File: src/rtl/poci_pkg.sv
// Shared types and the address wrap rule for the POCI burst readout engine.
package poci_pkg;

  typedef enum logic [1:0] {IDLE, LOAD, SHIFT} poci_state_t;

  localparam int unsigned RESERVED_ADDR = 0;

  // Valid range is 1..num_regs; the top and any invalid address both wrap to 1.
  function automatic int unsigned next_addr(input int unsigned addr, input int unsigned num_regs);
    if (addr == RESERVED_ADDR || addr >= num_regs) next_addr = 1;
    else next_addr = addr + 1;
  endfunction

endpackage

File: src/rtl/poci_word_sel.sv
// Combinational register-word select with range check; zero word on reserved/out-of-range address.
module poci_word_sel
  import poci_pkg::*;
#(
  parameter int DATA_W   = 8,
  parameter int NUM_REGS = 59,
  parameter int ADDR_W   = 8
) (
  input  logic [NUM_REGS*DATA_W-1:0] regs_flat,
  input  logic [ADDR_W-1:0]          addr,
  output logic [DATA_W-1:0]          word,
  output logic                       err
);

  always_comb begin
    err  = (addr == ADDR_W'(RESERVED_ADDR)) || (32'(addr) > NUM_REGS);
    word = '0;
    for (int a = 1; a <= NUM_REGS; a++) begin
      if (32'(addr) == a) word = regs_flat[(a-1)*DATA_W +: DATA_W];
    end
  end

endmodule

File: src/rtl/poci_burst_readout.sv
// SPI readout engine: one LOAD cycle, then L*DATA_W contiguous serial bits with no inter-word gap.
// No backpressure: rd_start is only accepted in IDLE; starts while busy are dropped.
module poci_burst_readout
  import poci_pkg::*;
#(
  parameter int DATA_W    = 8,
  parameter int NUM_REGS  = 59,
  parameter int ADDR_W    = 8,
  parameter int MAX_BURST = 16,
  parameter int MSB_FIRST = 0,
  localparam int BURST_W  = $clog2(MAX_BURST+1)
) (
  input  logic                       sclk,
  input  logic                       rst,
  input  logic [NUM_REGS*DATA_W-1:0] regs_flat,
  input  logic                       rd_start,
  input  logic [ADDR_W-1:0]          rd_addr,
  input  logic [BURST_W-1:0]         rd_len,
  input  logic                       auto_inc,
  output logic                       serial_out,
  output logic                       sout_valid,
  output logic                       busy,
  output logic                       word_done,
  output logic                       burst_done,
  output logic                       addr_err
);

  localparam int CNT_W = (DATA_W > 1) ? $clog2(DATA_W) : 1;
  localparam logic [CNT_W-1:0] LAST_BIT = CNT_W'(DATA_W-1);

  poci_state_t         state;
  logic [DATA_W-1:0]   shreg;
  logic [CNT_W-1:0]    bit_cnt;
  logic [BURST_W-1:0]  words_left;
  logic [ADDR_W-1:0]   addr_q;
  logic                inc_q;

  logic [DATA_W-1:0]   sel_word;
  logic                sel_err;
  logic [ADDR_W-1:0]   addr_nxt;
  logic [BURST_W-1:0]  len_eff;
  logic [DATA_W-1:0]   shifted;

  // addr_q always names the next word to be loaded, so the selector never needs a lookahead.
  poci_word_sel #(
    .DATA_W   (DATA_W),
    .NUM_REGS (NUM_REGS),
    .ADDR_W   (ADDR_W)
  ) u_word_sel (
    .regs_flat (regs_flat),
    .addr      (addr_q),
    .word      (sel_word),
    .err       (sel_err)
  );

  assign addr_nxt = inc_q ? ADDR_W'(next_addr(32'(addr_q), NUM_REGS)) : addr_q;

  always_comb begin
    len_eff = rd_len;
    if (rd_len == '0) len_eff = BURST_W'(1);
    else if (32'(rd_len) > MAX_BURST) len_eff = BURST_W'(MAX_BURST);
  end

  generate
    if (MSB_FIRST != 0) begin : g_msb
      assign shifted = {shreg[DATA_W-2:0], 1'b0};
    end else begin : g_lsb
      assign shifted = {1'b0, shreg[DATA_W-1:1]};
    end
  endgenerate

  always_ff @(posedge sclk or posedge rst) begin
    if (rst) begin
      state      <= IDLE;
      shreg      <= '0;
      bit_cnt    <= '0;
      words_left <= '0;
      addr_q     <= '0;
      inc_q      <= 1'b0;
      addr_err   <= 1'b0;
    end else begin
      case (state)
        IDLE: begin
          if (rd_start) begin
            addr_q     <= rd_addr;
            inc_q      <= auto_inc;
            words_left <= len_eff;
            addr_err   <= 1'b0;
            state      <= LOAD;
          end
        end
        LOAD: begin
          shreg   <= sel_word;
          bit_cnt <= '0;
          addr_q  <= addr_nxt;
          if (sel_err) addr_err <= 1'b1;
          state   <= SHIFT;
        end
        SHIFT: begin
          if (bit_cnt == LAST_BIT) begin
            if (words_left > BURST_W'(1)) begin
              shreg      <= sel_word;
              bit_cnt    <= '0;
              addr_q     <= addr_nxt;
              words_left <= words_left - BURST_W'(1);
              if (sel_err) addr_err <= 1'b1;
            end else begin
              state <= IDLE;
            end
          end else begin
            shreg   <= shifted;
            bit_cnt <= bit_cnt + CNT_W'(1);
          end
        end
        default: state <= IDLE;
      endcase
    end
  end

  // LOAD counts as busy but drives no data bit, keeping valid bits exactly L*DATA_W.
  assign busy       = (state == LOAD) || (state == SHIFT);
  assign sout_valid = (state == SHIFT);
  assign serial_out = sout_valid & ((MSB_FIRST != 0) ? shreg[DATA_W-1] : shreg[0]);
  assign word_done  = (state == SHIFT) && (bit_cnt == LAST_BIT);
  assign burst_done = word_done && (words_left == BURST_W'(1));

endmodule
File: config.mk
export PLATFORM = asap7
export DESIGN_NAME = poci_burst_readout
export DESIGN_NICKNAME = d
export VERILOG_FILES = /design/src/rtl/poci_pkg.sv /design/src/rtl/poci_word_sel.sv /design/src/rtl/poci_burst_readout.sv
export SDC_FILE = /design/constraint.sdc
export NUM_CORES = 1
export LEC_CHECK = 0
export ABC_AREA = 1
export BUFFER_PORTS_ARGS = -buffer_cell BUFx2_ASAP7_75t_R
export CAP_MARGIN = 20
export CORE_MARGIN = 1
export CORE_UTILIZATION = 40
export CORNER = TC
export DETAILED_ROUTE_END_ITERATION = 7
export PLACE_DENSITY = 0.72
export SLEW_MARGIN = 20
export SYNTH_ARGS = -nofsm -noshare
export SYNTH_HDL_FRONTEND = slang
export SYNTH_SLANG_ARGS = --single-unit
File: constraint.sdc
# times in ps, capacitances in fF
create_clock -name sclk -period 710 [get_ports sclk]
set_input_delay 35.5 -clock sclk [delete_from_list [all_inputs] [get_ports sclk]]
set_output_delay 35.5 -clock sclk [all_outputs]
set_load 3 [all_outputs]
File: asap7_excerpts/config.mk
# Excerpt of asap7/config.mk
# A value set with ?= is a default, which the design's own settings replace.
export DONT_USE_CELLS          = *x1p*_ASAP7* *xp*_ASAP7*
export DONT_USE_CELLS          += SDF* ICG*
export MIN_ROUTING_LAYER       ?= M2
export MIN_CLK_ROUTING_LAYER   ?= M4
export MAX_ROUTING_LAYER       ?= M7
File: asap7_excerpts/tech.lef
# Excerpt of asap7/lef/asap7_tech_1x_201209.lef
LAYER M2
  TYPE ROUTING ;
  DIRECTION HORIZONTAL ;
  WIDTH 0.018 ;
  PITCH 0.045 0.036 ;
END M2
LAYER M3
  TYPE ROUTING ;
  DIRECTION VERTICAL ;
  PITCH 0.036 ;
  WIDTH 0.018 ;
END M3
LAYER M4
  TYPE ROUTING ;
  DIRECTION HORIZONTAL ;
  PITCH 0.048 ;
  WIDTH 0.024 ;
END M4
LAYER M5
  TYPE ROUTING ;
  DIRECTION VERTICAL ;
  PITCH 0.048 ;
  WIDTH 0.024 ;
END M5
LAYER M6
  TYPE ROUTING ;
  DIRECTION HORIZONTAL ;
  PITCH 0.064 ;
  WIDTH 0.032 ;
END M6
LAYER M7
  TYPE ROUTING ;
  DIRECTION VERTICAL ;
  PITCH 0.064 ;
  WIDTH 0.032 ;
  TYPE ROUTING ;
  DIRECTION VERTICAL ;
END M7
# Excerpt of asap7/lef/asap7sc7p5t_28_R_1x_220121a.lef
SITE asap7sc7p5t
  CLASS CORE ;
  SIZE 0.054 BY 0.270 ;
END asap7sc7p5t
File: asap7_excerpts/setRC.tcl
# Excerpt of asap7/setRC.tcl
# Resistance in kohm and capacitance in fF, per um of wire. Final timing uses extracted values instead.
set_layer_rc -layer M2 -resistance 4.62311E-02 -capacitance 1.84542E-01
set_layer_rc -layer M3 -resistance 3.63251E-02 -capacitance 1.53955E-01
set_layer_rc -layer M4 -resistance 2.03083E-02 -capacitance 1.89434E-01
set_layer_rc -layer M5 -resistance 1.93005E-02 -capacitance 1.71593E-01
set_layer_rc -layer M6 -resistance 1.18619E-02 -capacitance 1.76146E-01
set_layer_rc -layer M7 -resistance 1.25311E-02 -capacitance 1.47030E-01
set_wire_rc -signal -resistance 3.23151E-02 -capacitance 1.73323E-01
set_wire_rc -clock -resistance 5.13971E-02 -capacitance 1.44549E-01
File: asap7_excerpts/cells.lib
/* An excerpt, not the whole library; the values are those that the flow read. It holds, for a
   selection of cell families, the type with the most instances after synthesis of the first run. It
   also covers part of the worst setup path after layout of the first run. Some of that path's arcs
   have their delay table, with only the index points near the path's slews and loads. Units and
   nominal conditions, the same in each file, are given once. Everything else is left out. */
/* asap7/lib/NLDM/asap7sc7p5t_AO_RVT_TT_nldm_211120.lib.gz */
library (asap7sc7p5t_AO_RVT_TT_nldm_211120) {
  delay_model : table_lookup;
  capacitive_load_unit (1,ff);
  leakage_power_unit : "1pW";
  time_unit : "1ps";
  voltage_unit : "1V";
  nom_temperature : 25;
  nom_voltage : 0.7;
  operating_conditions (PVT_0P7V_25C) {
    process : 1;
    temperature : 25;
    voltage : 0.7;
  }
  lu_table_template (delay_template_7x7_x1) {
    variable_1 : input_net_transition;
    variable_2 : total_output_net_capacitance;
  }
  cell (AO21x1_ASAP7_75t_R) {
    area : 0.08748;
    pin (Y) {
      direction : output;
      function : "(A1 * A2) + (B)";
      timing () {
        related_pin : "A2";
        timing_sense : positive_unate;
        timing_type : combinational;
        cell_fall (delay_template_7x7_x1) {
          index_1 ("20, 40, 80");
          index_2 ("0.72, 1.44, 2.88");
          values ( \
            "23.3386, 26.3504, 31.5679", \
            "28.2761, 31.4172, 36.8163", \
            "35.1346, 38.3814, 43.853" \
          );
        }
      }
    }
    pin (A1) {
      direction : input;
      capacitance : 0.556025;
    }
    pin (A2) {
      direction : input;
      capacitance : 0.57002;
    }
    pin (B) {
      direction : input;
      capacitance : 0.570737;
    }
  }
  cell (AOI21x1_ASAP7_75t_R) {
    area : 0.11664;
    leakage_power () {
      value : 126.959;
    }
    pin (Y) {
      direction : output;
      function : "(!A1 * !B) + (!A2 * !B)";
    }
    pin (A1) {
      direction : input;
      capacitance : 1.11252;
    }
    pin (A2) {
      direction : input;
      capacitance : 0.963289;
    }
    pin (B) {
      direction : input;
      capacitance : 1.13437;
    }
  }
}
/* asap7/lib/NLDM/asap7sc7p5t_INVBUF_RVT_TT_nldm_220122.lib.gz */
library (asap7sc7p5t_INVBUF_RVT_TT_nldm_211120) {
  lu_table_template (delay_template_7x7_x1) {
    variable_1 : input_net_transition;
    variable_2 : total_output_net_capacitance;
  }
  cell (INVx1_ASAP7_75t_R) {
    area : 0.04374;
    leakage_power () {
      value : 51.1588;
    }
    pin (Y) {
      direction : output;
      function : "!A";
      timing () {
        related_pin : "A";
        timing_sense : negative_unate;
        timing_type : combinational;
        cell_fall (delay_template_7x7_x1) {
          index_1 ("40, 80");
          index_2 ("2.88, 5.76");
          values ( \
            "24.5832, 35.049", \
            "33.1966, 47.1425" \
          );
        }
      }
    }
    pin (A) {
      direction : input;
      capacitance : 0.619928;
    }
  }
}
/* asap7/lib/NLDM/asap7sc7p5t_OA_RVT_TT_nldm_211120.lib.gz */
library (asap7sc7p5t_OA_RVT_TT_nldm_211120) {
  lu_table_template (delay_template_7x7_x1) {
    variable_1 : input_net_transition;
    variable_2 : total_output_net_capacitance;
  }
  cell (OAI21x1_ASAP7_75t_R) {
    area : 0.11664;
    pin (Y) {
      direction : output;
      function : "(!A1 * !A2) + (!B)";
      timing () {
        related_pin : "A2";
        timing_sense : negative_unate;
        timing_type : combinational;
        cell_rise (delay_template_7x7_x1) {
          index_1 ("5, 10, 20, 40");
          index_2 ("0.72, 1.44, 2.88");
          values ( \
            "10.3322, 13.1683, 18.7966", \
            "11.6909, 14.5349, 20.1832", \
            "14.1583, 17.2087, 22.8561", \
            "17.7709, 21.4119, 27.9083" \
          );
        }
      }
    }
    pin (A1) {
      direction : input;
      capacitance : 1.1124;
    }
    pin (A2) {
      direction : input;
      capacitance : 0.952497;
    }
    pin (B) {
      direction : input;
      capacitance : 1.25069;
    }
  }
}
/* asap7/lib/NLDM/asap7sc7p5t_SEQ_RVT_TT_nldm_220123.lib */
library (asap7sc7p5t_SEQ_RVT_TT_nldm_220123) {
  lu_table_template (delay_template_7x7) {
    variable_1 : input_net_transition;
    variable_2 : total_output_net_capacitance;
  }
  cell (DFFASRHQNx1_ASAP7_75t_R) {
    area : 0.37908;
    pin (QN) {
      direction : output;
      function : "IQN";
      timing () {
        related_pin : "CLK";
        timing_sense : non_unate;
        timing_type : rising_edge;
        cell_rise (delay_template_7x7) {
          index_1 ("20, 40, 80");
          index_2 ("2.88, 5.76, 11.52");
          values ( \
            "70.0939, 84.197, 108.496", \
            "75.668, 89.7751, 114.05", \
            "83.5705, 97.6775, 121.97" \
          );
        }
      }
    }
    pin (CLK) {
      direction : input;
      capacitance : 0.462899;
    }
    pin (D) {
      direction : input;
      capacitance : 0.561679;
    }
    pin (RESETN) {
      direction : input;
      capacitance : 0.73979;
    }
    pin (SETN) {
      direction : input;
      capacitance : 1.07945;
    }
    ff (IQN,IQNN) {
      clear : "!SETN";
      clocked_on : "CLK";
      next_state : "!D";
      preset : "!RESETN";
    }
  }
}
/* asap7/lib/NLDM/asap7sc7p5t_SIMPLE_RVT_TT_nldm_211120.lib.gz */
library (asap7sc7p5t_SIMPLE_RVT_TT_nldm_211120) {
  cell (AND3x1_ASAP7_75t_R) {
    area : 0.08748;
    leakage_power () {
      value : 100.76;
    }
    pin (Y) {
      direction : output;
      function : "(A * B * C)";
    }
    pin (A) {
      direction : input;
      capacitance : 0.589755;
    }
    pin (B) {
      direction : input;
      capacitance : 0.553015;
    }
    pin (C) {
      direction : input;
      capacitance : 0.55229;
    }
  }
  cell (NAND2x1_ASAP7_75t_R) {
    area : 0.08748;
    leakage_power () {
      value : 91.2355;
    }
    pin (Y) {
      direction : output;
      function : "(!A) + (!B)";
    }
    pin (A) {
      direction : input;
      capacitance : 0.990183;
    }
    pin (B) {
      direction : input;
      capacitance : 0.990331;
    }
  }
  cell (NOR2x1_ASAP7_75t_R) {
    area : 0.08748;
    leakage_power () {
      value : 82.0628;
    }
    pin (Y) {
      direction : output;
      function : "(!A * !B)";
    }
    pin (A) {
      direction : input;
      capacitance : 1.00136;
    }
    pin (B) {
      direction : input;
      capacitance : 1.01718;
    }
  }
}
Yosys cells after proc, flatten, opt, wreduce, memory -nomap -nowiden
Cells that the tools add are included.
{"block": "word_totals", "regBits": 28, "word_cells": 185}
{"block": "op_classes", "n_reduce_logical": 16, "n_mux": 86, "n_eq_ne": 68, "bitwise": 1, "add_sub_neg": 3, "order_cmp": 4}
{"op": "$mux 8", "count": 66}
{"op": "$eq 8x6->1 const B", "count": 28}
{"op": "$eq 8x5->1 const B", "count": 16}
{"op": "$eq 8x4->1 const B", "count": 8}
{"op": "$eq 8x3->1 const B", "count": 4}
{"op": "$mux 5", "count": 5}
{"op": "$pmux 8 s3", "count": 1}
{"op": "$eq 8x2->1 const B", "count": 2}
{"op": "$pmux 8 s2", "count": 1}
{"op": "$pmux 5 s2", "count": 1}
{"op": "$add 8x1->8 const B", "count": 1}
{"op": "$eq 8x1->1 const B", "count": 1}
{"op": "$ge 8x6->1 const B", "count": 1}
{"op": "$gt 8x6->1 const B", "count": 1}
{"op": "$logic_not 8->1", "count": 1}
{"op": "$reduce_and 4->1", "count": 2}
{"op": "$mux 2", "count": 3}
{"op": "$mux 3", "count": 2}
{"op": "$pmux 2 s3", "count": 1}
{"op": "$pmux 3 s2", "count": 1}
{"op": "$eq 5x1->1 const B", "count": 1}
{"op": "$gt 5x1->1 const B", "count": 1}
{"op": "$gt 5x5->1 const B", "count": 1}
{"op": "$logic_not 5->1", "count": 1}
{"op": "18 further kinds", "count": 28}

Longest topological paths before layout
Gate-level depths: netlist of the first run.
{"block": "logic_depth", "depth_word": 63, "mapped_depth": 23, "mapped_depth_nobuf": 22}

Hierarchy
A second synthesis of the first run with hierarchy kept.
{"block": "hier_totals", "cells_unflattened": 823, "hier_area_um2": 90.790}
{"mod": "poci_word_sel", "instances": 1, "area_each_um2": 63.496, "cells_each": 618}
{"mod": "poci_burst_readout", "instances": 1, "area_each_um2": 27.294, "cells_each": 205}

Least setup slack after synthesis of the first run
OpenSTA, ideal clock, no wires.
{"block": "synth_timing", "path_type": "reg-to-reg", "start": "register addr_q[0]", "end": "register shreg[2]", "setup_slack_ps": 254.8, "path_stages_with_launch": 21, "path_buffers": 1, "setup_ps": 22.0, "synth_period_minus_slack_ps": 455.2, "t_arrival_ps": 433.2, "cell_sequence": "DFFASRHQNx1 NOR2x2 INVx3 NOR2x1 BUFx2 AND3x1 OR3x1 NOR3x1 AOI21x1 OAI21x1 AOI21x1 OAI21x1 AOI21x1 NOR3x1 NAND3x1 AOI21x1 OAI21x1 OAI21x1 AOI21x1 OAI21x1 AOI21x1"}
{"block": "synth_via", "elab_chain_len": 63, "word_cells_on_any_way": 121, "classes_between": "eq/ne: 59; mux: 62"}
{"element": "start: declaration", "line": "poci_burst_readout.sv:35", "rtl": "logic [ADDR_W-1:0] addr_q;"}
{"element": "start signal: assignment", "line": "poci_burst_readout.sv:85", "rtl": "addr_q <= rd_addr;"}
{"element": "start signal: assignment", "line": "poci_burst_readout.sv:95", "rtl": "addr_q <= addr_nxt;"}
{"element": "start signal: assignment", "line": "poci_burst_readout.sv:104", "rtl": "addr_q <= addr_nxt;"}
{"element": "$eq 8x1->1", "line": "poci_word_sel.sv:19", "rtl": "if (32'(addr) == a) word = regs_flat[(a-1)*DATA_W +: DATA_W];"}
{"element": "$mux 8 (58 in series)", "line": "poci_word_sel.sv:19"}
{"element": "$mux 8 (*)", "line": "poci_word_sel.sv:19"}
{"element": "$mux 8", "line": "poci_burst_readout.sv:101", "rtl": "if (words_left > BURST_W'(1)) begin"}
{"element": "$mux 8", "line": "poci_burst_readout.sv:100", "rtl": "if (bit_cnt == LAST_BIT) begin"}
{"element": "$pmux 8 s2 (*)", "line": "poci_burst_readout.sv:82", "rtl": "case (state)"}
{"element": "end signal: assignment", "line": "poci_burst_readout.sv:93", "rtl": "shreg <= sel_word;"}
{"element": "end signal: assignment", "line": "poci_burst_readout.sv:102", "rtl": "shreg <= sel_word;"}
{"element": "end signal: assignment", "line": "poci_burst_readout.sv:111", "rtl": "shreg <= shifted;"}
{"element": "end: declaration", "line": "poci_burst_readout.sv:32", "rtl": "logic [DATA_W-1:0] shreg;"}
Every way passes the cells marked *; elsewhere a longest branch is shown, timed or not. The select of a mux whose other input is x is not followed.
A chain may end at the register's enable or synchronous reset.

Worst setup path in the final report of the first run
{"block": "layout_timing", "start": "register addr_q[4]", "end": "register shreg[0]"}
The elaborated chain is that of the path after synthesis.

The excerpt's cells in the synthesized netlist of the first run
{"cell_type": "NAND2x1", "count": 162, "area_um2": 14.172}
{"cell_type": "AND3x1", "count": 77, "area_um2": 6.736}
{"cell_type": "INVx1", "count": 63, "area_um2": 2.756}
{"cell_type": "NOR2x1", "count": 52, "area_um2": 4.549}
{"cell_type": "AOI21x1", "count": 49, "area_um2": 5.715}
{"cell_type": "AO21x1", "count": 49, "area_um2": 4.287}
{"cell_type": "OAI21x1", "count": 37, "area_um2": 4.316}
{"cell_type": "DFFASRHQNx1", "count": 28, "area_um2": 10.614}
{"cell_type": "types not in the excerpt (32)", "count": 368, "area_um2": 44.061}
{"cell_type": "total", "count": 885, "area_um2": 97.205}

Slew, load and delay along the final worst setup path of the first run
With extracted wires. A load is pins plus wire; the timer also models wire resistance, so a delay can differ from the table's value at that load.
{"block": "layout_path_start", "path_type": "reg-to-reg", "launch_clk_at_ps": 55.0}
{"cell_type": "DFFASRHQNx1", "pins": "CLK -> QN", "edges": "rise -> rise", "input_wire_delay_ps": 0.0, "input_transition_ps": 27.5, "fanout": 4, "output_load_fF": 5.43, "arc_delay_ps": 84.5, "t_out_ps": 139.5}
{"cell_type": "INVx2", "pins": "A -> Y", "edges": "rise -> fall", "input_wire_delay_ps": 0.3, "input_transition_ps": 62.2, "fanout": 4, "output_load_fF": 5.28, "arc_delay_ps": 27.1, "t_out_ps": 166.9}
{"cell_type": "NAND2x1", "pins": "B -> Y", "edges": "fall -> rise", "input_wire_delay_ps": 0.5, "input_transition_ps": 33.1, "fanout": 1, "output_load_fF": 2.15, "arc_delay_ps": 23.8, "t_out_ps": 191.3}
{"cell_type": "NOR2x2", "pins": "B -> Y", "edges": "rise -> fall", "input_wire_delay_ps": 0.2, "input_transition_ps": 38.4, "fanout": 51, "output_load_fF": 45.58, "arc_delay_ps": 82.8, "t_out_ps": 274.2}
{"cell_type": "NAND2x1", "pins": "A -> Y", "edges": "fall -> rise", "input_wire_delay_ps": 17.0, "input_transition_ps": 186.1, "fanout": 2, "output_load_fF": 1.84, "arc_delay_ps": 54.9, "t_out_ps": 346.2}
{"cell_type": "INVx1", "pins": "A -> Y", "edges": "rise -> fall", "input_wire_delay_ps": 0.1, "input_transition_ps": 57.3, "fanout": 5, "output_load_fF": 5.19, "arc_delay_ps": 37.4, "t_out_ps": 383.7}
{"cell_type": "AO21x1", "pins": "A2 -> Y", "edges": "fall -> fall", "input_wire_delay_ps": 0.9, "input_transition_ps": 48.6, "fanout": 1, "output_load_fF": 0.64, "arc_delay_ps": 29.4, "t_out_ps": 414.0}
{"cell_type": "OR3x1", "pins": "B -> Y", "edges": "fall -> fall", "input_wire_delay_ps": 0.0, "input_transition_ps": 10.2, "fanout": 1, "output_load_fF": 0.68, "arc_delay_ps": 28.4, "t_out_ps": 442.5}
{"cell_type": "OR4x1", "pins": "D -> Y", "edges": "fall -> fall", "input_wire_delay_ps": 0.1, "input_transition_ps": 11.5, "fanout": 1, "output_load_fF": 0.73, "arc_delay_ps": 38.0, "t_out_ps": 480.5}
{"cell_type": "OR3x1", "pins": "C -> Y", "edges": "fall -> fall", "input_wire_delay_ps": 0.1, "input_transition_ps": 13.9, "fanout": 1, "output_load_fF": 1.76, "arc_delay_ps": 34.7, "t_out_ps": 515.3}
{"cell_type": "NAND2x1", "pins": "B -> Y", "edges": "fall -> rise", "input_wire_delay_ps": 0.3, "input_transition_ps": 19.5, "fanout": 1, "output_load_fF": 0.89, "arc_delay_ps": 13.9, "t_out_ps": 529.5}
{"cell_type": "AND4x1", "pins": "A -> Y", "edges": "rise -> rise", "input_wire_delay_ps": 0.1, "input_transition_ps": 14.9, "fanout": 1, "output_load_fF": 1.29, "arc_delay_ps": 32.1, "t_out_ps": 561.6}
{"cell_type": "AOI21x1", "pins": "A2 -> Y", "edges": "rise -> fall", "input_wire_delay_ps": 0.2, "input_transition_ps": 19.6, "fanout": 1, "output_load_fF": 1.32, "arc_delay_ps": 12.8, "t_out_ps": 574.7}
{"cell_type": "OAI21x1", "pins": "A2 -> Y", "edges": "fall -> rise", "input_wire_delay_ps": 0.2, "input_transition_ps": 17.2, "fanout": 1, "output_load_fF": 1.46, "arc_delay_ps": 16.5, "t_out_ps": 591.3}
{"cell_type": "AOI21x1", "pins": "A2 -> Y", "edges": "rise -> fall", "input_wire_delay_ps": 0.2, "input_transition_ps": 21.0, "fanout": 1, "output_load_fF": 1.02, "arc_delay_ps": 12.1, "t_out_ps": 603.6}
{"cell_type": "OAI21x1", "pins": "A2 -> Y", "edges": "fall -> rise", "input_wire_delay_ps": 0.1, "input_transition_ps": 15.5, "fanout": 1, "output_load_fF": 1.03, "arc_delay_ps": 14.3, "t_out_ps": 618.0}
{"cell_type": "AOI21x1", "pins": "A2 -> Y", "edges": "rise -> fall", "input_wire_delay_ps": 0.1, "input_transition_ps": 18.2, "fanout": 1, "output_load_fF": 0.63, "arc_delay_ps": 10.3, "t_out_ps": 628.4}
{"block": "layout_capture", "t_arrival_ps": 628.4, "t_required_ps": 762.9, "setup_slack_ps": 134.5}

==> results of run 1 <==
## sequential cells by signal (all words and copies together) (netlist names)
signal      count
shreg           8
words_left      5
state           2
addr_err        1
bit_cnt         3
addr_q          8
inc_q           1
## logic make-up after synthesis
kind of cell              Yosys count  synth area share
AOI/OAI and AO/OA                 262             0.321
xor gates and xnor gates            1           0.00165
buffers and inverters             106            0.0648
DFF                                28             0.109
other                               1          0.000450
and+or+nand+nor                   487             0.503
## area by class of cell
class | instances | area, µm² | area share
Clock buffer | 3 | 0.306 | 0.00225
Inverter | 76 | 3.63 | 0.0267
Multi-Input combinational cell | 750 | 80.2 | 0.590
Sequential cell | 28 | 10.6 | 0.0780
Tap cell | 114 | 3.32 | 0.0244
Tie cell | 28 | 1.22 | 0.00900
Timing Repair Buffer | 501 | 36.7 | 0.270
## cells in the mapped netlist (6+ instances only)
library cell,instances
NAND2x2,14
OR3x1,9
NOR2x2,13
AND3x1,77
OR5x1,6
AND5x1,18
AOI22x1,22
DFFASRHQNx1,28
NOR2x1,52
AND4x1,14
NOR3x1,11
BUFx2,19
INVx2,7
AOI221x1,11
AO21x1,49
AO32x1,36
INVx1,63
OA21x2,28
OR4x1,10
AND2x4,6
NAND2x1,162
AND2x2,51
OAI21x1,37
AO221x1,14
AO22x1,6
NAND3x1,32
AOI21x1,49
OR2x2,11
## worst max path at each step
stage                     slack, ps  depth (start not counted)                  start                   end
final                           134                         16  addr_q[4]$_DFFE_PP0P_  shreg[0]$_DFFE_PP0P_
after floorplan                 255                         20  addr_q[0]$_DFFE_PP0P_  shreg[2]$_DFFE_PP0P_
after global placement          161                         16  addr_q[4]$_DFFE_PP0P_  shreg[0]$_DFFE_PP0P_
after CTS                       151                         16  addr_q[4]$_DFFE_PP0P_  shreg[0]$_DFFE_PP0P_
after detailed placement        154                         16  addr_q[4]$_DFFE_PP0P_  shreg[0]$_DFFE_PP0P_
after global routing            120                         19  addr_q[4]$_DFFE_PP0P_  shreg[5]$_DFFE_PP0P_
## per-layer routing
| metal | vias up | GRT usage |
|---|---|---|
| M5 | 4 | 0.0979 |
| M2 | 5957 | 0.382 |
| M4 | 368 | 0.0905 |
| M3 | 1341 | 0.325 |
| M6 | 6 | 0.00348 |
| M1 | 4193 | - |
| M7 | - | 0 |
## power by group through the flow
| stage | Combinational (mW) | Clock, mW | Sequential, mW |
|---|---|---|---|
| 4_1_cts | 0.598 | 0.0217 | 0.112 |
| 5_1_grt | 0.625 | 0.0232 | 0.114 |
| 3_3_place_gp | 0.594 | 0 | 0.113 |
| 2_1_floorplan | 0.500 | 0 | 0.105 |
| 6_report | 0.605 | 0.0217 | 0.112 |
| 3_5_place_dp | 0.597 | 0 | 0.113 |
## through the flow
step	cell area (µm²)	util	setup slack [ps]
6_report	136	0.568	134
5_1_grt	136	0.568	120
4_1_cts	136	0.567	151
3_5_place_dp	135	0.565	154
3_3_place_gp	135	0.565	161
2_1_floorplan	98.4	-	255
## critical path, cell delays in order (launching register included)
cell and delay (ps):
DFFASRHQNx1 84, INVx2 27, NAND2x1 24, NOR2x2 83, NAND2x1 55, INVx1 37, AO21x1 29, OR3x1 28
OR4x1 38, OR3x1 35, NAND2x1 14, AND4x1 32, AOI21x1 13, OAI21x1 16, AOI21x1 12, OAI21x1 14
AOI21x1 10
==> impl_metrics.ini, run 1 <==
[place]
placedCellCount = 1491
gp_congestion = 0.688
port-buffer-count = 494
place_hpwl_mm = 4.19

[critical_path]
reg2reg_from = addr_q[4]$_DFFE_PP0P_
path_max_fanout = 51
reg2reg_to = shreg[0]$_DFFE_PP0P_
cp-start-kind = flop
worstPathArrival_ps = 628
crit_type = reg2reg
r2r_slack_ps = 134
endpoint_kind = flop
rr_worst_depth = 16
crit_required_ps = 763

[synthesis]
yosysSeqAreaShare = 0.109
yosys.area.top_type_share = 0.146
synthDistinctLibCells = 40
synth.avg_cell_area_um2 = 0.110
synthTopCellsByArea = NAND2x1 15%, DFFASRHQNx1 11%, AND3x1 6.9%, AOI21x1 5.9%, NAND3x1 5.3%
ys_async_sr_fraction = 1.00
yosysWarnings = 1
synthCells = 885
netlist_area_um2 = 97.2
synth_top_area_cell = NAND2x1
synth_ff_type = DFFASRHQNx1
synth_seq_cells = 28

[routing]
first_pass_iters = 4
ant_nets = 0
drt_iter0_markers = 288
dr_wl_m3_mm = 2.01
remaining_drc_errors = 0
wl_m2_mm = 1.46
top_layer = M7
wire_per_inst_um = 3.25
dr_total_vias = 11869
dr_wl_m4_um = 908
wl_mm = 4.88
drt-vias-per-instance = 7.91

[final_layout]
antennaDiodeCount = 0
area_growth_syn_to_layout_pct = 39.9
fillers = 1435
fin_cells = 1500
final_net_count = 1877
drive_gt1_frac = 0.466
layout_commonest_cell = BUFx2
mostFrequentLayoutCells = 498 x BUFx2, 162 x NAND2x1, 77 x AND3x1

[power_and_ir_drop]
p_int_uw = 339
cellLeakagePower_nw = 125
switching_share = 0.542
power_uw = 739
ir_drop_mv = 2.10
power_per_cell_area_mw_per_mm2 = 5430
power_frac_clock = 0.029
power_frac_seq = 0.152
share_comb_of_total_power = 0.819
power_switching_uw = 400

[hold_path]
holdCritPathClass = in2async

[timing]
hold_viol_final = 0
final.setup.tns_ps = 0
period_needed_ps = 576
min_period_over_period = 0.811
worst_clock_skew_ps = 3.46
finalSetupViolations = 0
rsz0062_at_grt = no
tightest_slew_ps = 229
slew_viol_final = 0
maxSlewHeadroom = 0.286
whs_ps = 1.75
fmax_mhz = 1740

[clock_network]
postCtsSetupBuffers = 0
clk_pin_slew_ps = 28
cts_htree_levels = 1
numCtsBuffers = 3
clockRootBuffer = BUFx4
clk_path_buf_depth = 2
hold_buffers = 2
cts_tree = done
clock_sinks = 28
cts-resized-gates = 0
insertion_delay_ps = 56

[grt]
grt_first_pass_wirelength_mm = 6.67
grt_pass1_vias = 11139
grt_max_degree = 52
overflow = 0
grt_use_total = 0.181

[floorplan]
die-area_um2 = 309
initial_core_util = 0.406
num_rows = 57
die_x_um = 17.6
ios = 495
coreArea_um2 = 239
die_height_um = 17.6

[job]
maxCapViolations = 0

[status]
status = finished, final reports clean
(Power assumes the default switching activity.)
==> run 2: changes to the inputs <==
--- a/config.mk
+++ b/config.mk
@@ -12,7 +12,7 @@
 export CORE_UTILIZATION = 40
 export CORNER = TC
 export DETAILED_ROUTE_END_ITERATION = 7
-export PLACE_DENSITY = 0.72
+export PLACE_DENSITY = 0.75
 export SLEW_MARGIN = 20
 export SYNTH_ARGS = -nofsm -noshare
 export SYNTH_HDL_FRONTEND = slang
==> constraint.sdc (replaced) <==
# times in ps, capacitances in fF
create_clock -name sclk -period 520 [get_ports sclk]
set_input_delay 26 -clock sclk [delete_from_list [all_inputs] [get_ports sclk]]
set_output_delay 26 -clock sclk [all_outputs]
set_load 3 [all_outputs]
==> run 2 against run 1 <==
  * Combinational power is 47% higher
  * Worst hold slack gained 0.30 ps
  * Via count increased by 0.11%
  * Global-route usage down 0.63 points
  * Largest cell class unchanged
  * Non-clock buffer count grew 30
  * Fmax increased by 14%
  * Sequential share of layout area is 0.16 points lower
  * Clock skew grew 0.11 ps
  * Wire length down 3.6%
  * Cell area increased by 2.1%
  * Sequential power is 21% higher
==> impl_metrics.ini, run 2 (synthesis results as in run 1) <==
[place]
gp_congestion = 0.673
place_area_um2 = 137
port-buffer-count = 494
place_hpwl_mm = 4.06
place_ws_ps = 2.09
placedCellCount = 1509

[status]
status = finished, final reports clean

[timing]
hold_viol_final = 0
maxSlewHeadroom = 0.666
tightest_slew_ps = 107
layout_setup_ws_ps = 13.7
final.setup.tns_ps = 0
worst_clock_skew_ps = 3.57
period_needed_ps = 506
min_period_over_period = 0.974
finalSetupViolations = 0
fmax_mhz = 1980
whs_ps = 2.04
slew_viol_final = 0

[floorplan]
initial_core_util = 0.406
die_x_um = 17.6
die_height_um = 17.6
coreArea_um2 = 239
ios = 495
die-area_um2 = 309
num_rows = 57

[critical_path]
crit_required_ps = 559
reg2reg_from = addr_q[4]$_DFFE_PP0P_
crit_type = reg2reg
path_common_cell = AOI21x1
rr_worst_depth = 22
r2r_slack_ps = 14
crit_chain = INVx2 > NAND2x1 > NOR2x2 > BUFx4f > NAND2x2 > INVx2 > NAND2x1 > NAND3x1 > NOR3x1 > AOI21x1 > OAI21x1 > AOI21x1 > OAI21x1 > AOI21x1 > NOR3x1 > NAND3x1 > AOI21x1 > OAI21x1 > OAI21x1 > AOI21x1 > OAI21x1 > AOI21x1
cpPeakStageDelay_ps = 80
cpLargestDelayFamily = compound AO/OA/AOI/OAI gates
path_max_fanout = 19
cpMaxStageDelayCell = DFFASRHQNx1
worstPathArrival_ps = 545
endpoint_kind = flop
reg2reg_to = shreg[2]$_DFFE_PP0P_
cp-start-kind = flop
crit_buf_inv = 3

[power_and_ir_drop]
p_int_uw = 495
power_per_cell_area_mw_per_mm2 = 7570
power_frac_seq = 0.129
cellLeakagePower_nw = 130
switching_share = 0.529
power_switching_uw = 557
ir_drop_mv = 2.75
power_frac_clock = 0.028
share_comb_of_total_power = 0.844
power_mw = 1.05

[clock_network]
insertion_delay_ps = 56
cts_tree = done
cts_htree_levels = 1
clk_pin_slew_ps = 29
clock_sinks = 28
clockRootBuffer = BUFx4
numCtsBuffers = 3
clk_path_buf_depth = 2

[routing]
drt_iter0_markers = 274
wl_m2_mm = 1.39
dr_wl_m4_um = 898
wire_per_inst_um = 3.07
dr_wl_m3_mm = 1.96
remaining_drc_errors = 0
wl_mm = 4.70
ant_nets = 0
drt-vias-per-instance = 7.77
dr_total_vias = 11882
first_pass_iters = 4

[final_layout]
layout_commonest_cell = BUFx2
utilization = 0.580
fillers = 1430
drive_gt1_frac = 0.478
area_growth_syn_to_layout_pct = 42.9
biggestRegsByFlops = addr_q (8), shreg (8), words_left (5)
final_net_count = 1907
mostFrequentLayoutCells = 502 x BUFx2, 162 x NAND2x1, 77 x AND3x1
final_cell_area_um2 = 139
fin_cells = 1530
antennaDiodeCount = 0

[hold_path]
holdCritPathClass = in2reg
min_path_cells = 4
whs_endpoint = words_left[0]$_DFFE_PP0P_
min-delay-start = rd_len[4]

[grt]
grt_pass1_vias = 11075
grt_use_total = 0.175
grt_max_degree = 29
grt_first_pass_wirelength_mm = 6.52
overflow = 0

[job]
maxCapViolations = 0
-- run 2: cell count changes in the layout (fill, tap and decap cells not counted), sizes merged --
cell,before,now
BUF,504,534
-- run 2: area by class of cell --
type / count / area (µm²) / share of cell area
Inverter: 76 / 3.63 / 0.0261
Multi-Input combinational cell: 750 / 80.3 / 0.578
Timing Repair Buffer: 531 / 39.5 / 0.284
Tap cell: 114 / 3.32 / 0.0239
Sequential cell: 28 / 10.6 / 0.0764
Tie cell: 28 / 1.22 / 0.00882
Clock buffer: 3 / 0.306 / 0.00220
-- run 2: power by group through the flow --
stage | Clock, mW | Sequential [mW] | Combinational, mW
after floorplan | 0 | 0.143 | 0.682
after global placement | 0 | 0.153 | 0.835
after detailed placement | 0 | 0.154 | 0.839
after CTS | 0.0288 | 0.148 | 0.852
after global routing | 0.0314 | 0.137 | 0.919
final | 0.0290 | 0.136 | 0.887
-- run 2: worst max-delay path by stage --
stage / startpoint / end / slack, ps / cells after the start
finish: addr_q[4]$_DFFE_PP0P_ / shreg[2]$_DFFE_PP0P_ / 14 / 22
global route: addr_q[4]$_DFFE_PP0P_ / shreg[2]$_DFFE_PP0P_ / -0.5 / 22
CTS: addr_q[1]$_DFFE_PP0P_ / shreg[2]$_DFFE_PP0P_ / 5 / 21
detailed placement: addr_q[3]$_DFFE_PP0P_ / shreg[2]$_DFFE_PP0P_ / 2 / 19
global placement: addr_q[3]$_DFFE_PP0P_ / shreg[2]$_DFFE_PP0P_ / 7 / 19
floorplan: addr_q[0]$_DFFE_PP0P_ / shreg[2]$_DFFE_PP0P_ / 65 / 20
-- run 2: repair_timing --
item,CTS,global route
gates resized for setup,1,1
hold endpoints to repair,4,5
setup buffers,2,6
hold buffers,6,2
setup endpoints to repair,2,7
-- run 2: per-layer routing --
layer | track usage | vias up
M1 | - | 4253
M2 | 0.386 | 5899
M3 | 0.318 | 1389
M4 | 0.0693 | 339
M5 | 0.0900 | 2
M6 | 0 | 0
M7 | 0 | -
-- run 2: worst min-delay path, delay by kind of cell --
kind,cells,cell delay [ps]
AO/OA/AOI/OAI,2,22
buffers and inverters,2,27
==> run 3: changes to the inputs <==
--- a/config.mk
+++ b/config.mk
@@ -8,7 +8,7 @@
 export ABC_AREA = 1
 export BUFFER_PORTS_ARGS = -buffer_cell BUFx2_ASAP7_75t_R
 export CAP_MARGIN = 20
-export CORE_MARGIN = 1
+export CORE_MARGIN = 0.75
 export CORE_UTILIZATION = 40
 export CORNER = TC
 export DETAILED_ROUTE_END_ITERATION = 7
==> run 3 against run 2 <==
  * Sequential cell count stayed put
  * Register-to-register slack better by 5 ps
  * Worst hold slack better by 0.092 ps
  * Utilization stayed put
  * Cell count hardly changed
  * Global-route usage is 1.0 points higher
  * Via count is 0.85% higher
  * Die area is 5.6% lower
  * Cell area stayed put
==> impl_metrics.ini, run 3 (synthesis results as in run 1) <==
[timing]
finalSetupViolations = 0
period_needed_ps = 501
slew_viol_final = 0
worst_clock_skew_ps = 3.24
fmax_mhz = 1990
final.setup.tns_ps = 0
hold_viol_final = 0
min_period_over_period = 0.964
rsz0062_at_grt = no
maxSlewHeadroom = 0.480
layout_setup_ws_ps = 18.5
tightest_slew_ps = 166

[job]
maxCapViolations = 0

[final_layout]
final_net_count = 1906
antennaDiodeCount = 0
biggestRegsByFlops = addr_q (8), shreg (8), words_left (5)
area_growth_syn_to_layout_pct = 42.9
multiInputGateArea_um2 = 80.3
utilization = 0.580
drive_gt1_frac = 0.478
seqCellArea_um2 = 10.6
final_cell_area_um2 = 139
layout_commonest_cell = BUFx2
fin_cells = 1529
mostFrequentLayoutCells = 502 x BUFx2, 162 x NAND2x1, 77 x AND3x1
fillers = 1430

[routing]
drt_iter0_markers = 214
top_layer = M6
wire_per_inst_um = 3.05
drt-vias-per-instance = 7.84
ant_nets = 0
wl_m2_mm = 1.38
dr_wl_m4_um = 878
dr_wl_m3_mm = 1.97
remaining_drc_errors = 0
dr_total_vias = 11983
first_pass_iters = 4
wl_mm = 4.66

[critical_path]
crit_required_ps = 559
cp-start-kind = flop
reg2reg_to = shreg[7]$_DFFE_PP0P_
endpoint_kind = flop
r2r_slack_ps = 19
crit_type = reg2reg
reg2reg_from = addr_q[2]$_DFFE_PP0P_
startpoint = addr_q[2]$_DFFE_PP0P_
worstPathArrival_ps = 540
path_max_fanout = 7
rr_worst_depth = 18

[hold_path]
whs_endpoint = words_left[0]$_DFFE_PP0P_
min_path_cells = 4
min-delay-start = rd_len[4]
holdCritPathClass = in2reg

[floorplan]
initial_core_util = 0.406
die_x_um = 17.1
ios = 495
coreArea_um2 = 239
num_rows = 57
die_height_um = 17.1
die-area_um2 = 292

[clock_network]
clk_pin_slew_ps = 28
clk_path_buf_depth = 2
cts_htree_levels = 1
cts_tree = done
insertion_delay_ps = 55
clock_sinks = 28
numCtsBuffers = 3
clockRootBuffer = BUFx4

[power_and_ir_drop]
power_frac_seq = 0.130
power_frac_clock = 0.028
cellLeakagePower_nw = 130
p_int_uw = 494
power_per_cell_area_mw_per_mm2 = 7570
ir_drop_mv = 2.48
power_switching_uw = 556
switching_share = 0.529
share_comb_of_total_power = 0.842

[grt]
grt_max_degree = 29
grt_first_pass_wirelength_mm = 6.46
grt_pass1_vias = 11199
grt_use_total = 0.185
overflow = 0

[place]
port-buffer-count = 494
placedCellCount = 1512
place_hpwl_mm = 4.03
gp_congestion = 0.673
place_area_um2 = 137
place_ws_ps = 3.70

[status]
status = finished, final reports clean
run 3: cell count changes in the layout (fill, tap and decap cells not counted):
cell | previous run | this run
BUFx6f | 5 | 7
BUFx3 | 23 | 21
BUFx4f | 1 | 0
run 3: critical path, cell delays in order, from the launching register on:
cell and delay (ps):
DFFASRHQNx1 72, BUFx3 35, NOR2x2 20, INVx3 16
NOR2x1 43, AND2x2 52, NAND2x1 20, AND5x1 31
NAND3x1 24, OAI22x1 21, NAND3x1 20, AOI21x1 13
OAI21x1 16, NOR3x1 18, OAI21x1 19, AOI21x1 14
AOI21x1 17, NOR3x1 15, OAI21x1 13
run 3: worst max path at each step:
stage | cells past startpoint | slack, ps | endpoint
finish | 18 | 19 | shreg[7]$_DFFE_PP0P_
global route | 18 | 9 | shreg[7]$_DFFE_PP0P_
CTS | 14 | 4 | shreg[0]$_DFFE_PP0P_
detailed placement | 15 | 4 | shreg[0]$_DFFE_PP0P_
global placement | 15 | 7 | shreg[0]$_DFFE_PP0P_
floorplan | 20 | 65 | shreg[2]$_DFFE_PP0P_
run 3: per-layer routing:
metal  vias to the layer above  track usage
M7                           -            0
M4                         394       0.0841
M6                           0     0.000442
M5                           4       0.0913
M1                        4252            -
M3                        1352        0.344
M2                        5981        0.394
run 3: power groups by stage:
stage,sequential [mW],clock (mW),combinational (mW)
final,0.136,0.0293,0.885
after detailed placement,0.147,0,0.853
after global placement,0.146,0,0.847
after global routing,0.138,0.0308,0.918
after floorplan,0.143,0,0.682
after CTS,0.142,0.0293,0.864
run 3: cell type report:
| class | instances | share of cell area |
|---|---|---|
| Inverter | 76 | 0.0261 |
| Tap cell | 114 | 0.0239 |
| Tie cell | 28 | 0.00882 |
| Multi-Input combinational cell | 750 | 0.578 |
| Timing Repair Buffer | 530 | 0.284 |
| Clock buffer | 3 | 0.00220 |
| Sequential cell | 28 | 0.0764 |
run 3: through the flow:
stage / total power, mW / hold slack, ps
6_report: 1.05 / 2.13
5_1_grt: 1.09 / 2.64
4_1_cts: 1.04 / 2.07
3_5_place_dp: 1.00 / 51.5
3_3_place_gp: 0.993 / 50.6
2_1_floorplan: 0.826 / 33.9
run 3: repair_timing:
item / CTS / global route
hold endpoints to repair: 4 / 5
hold buffers: 6 / 2
setup buffers: 2 / 2
cloned: 0 / 0
endpoints found under the setup margin: 1 / 7
gates resized for setup: 0 / 1
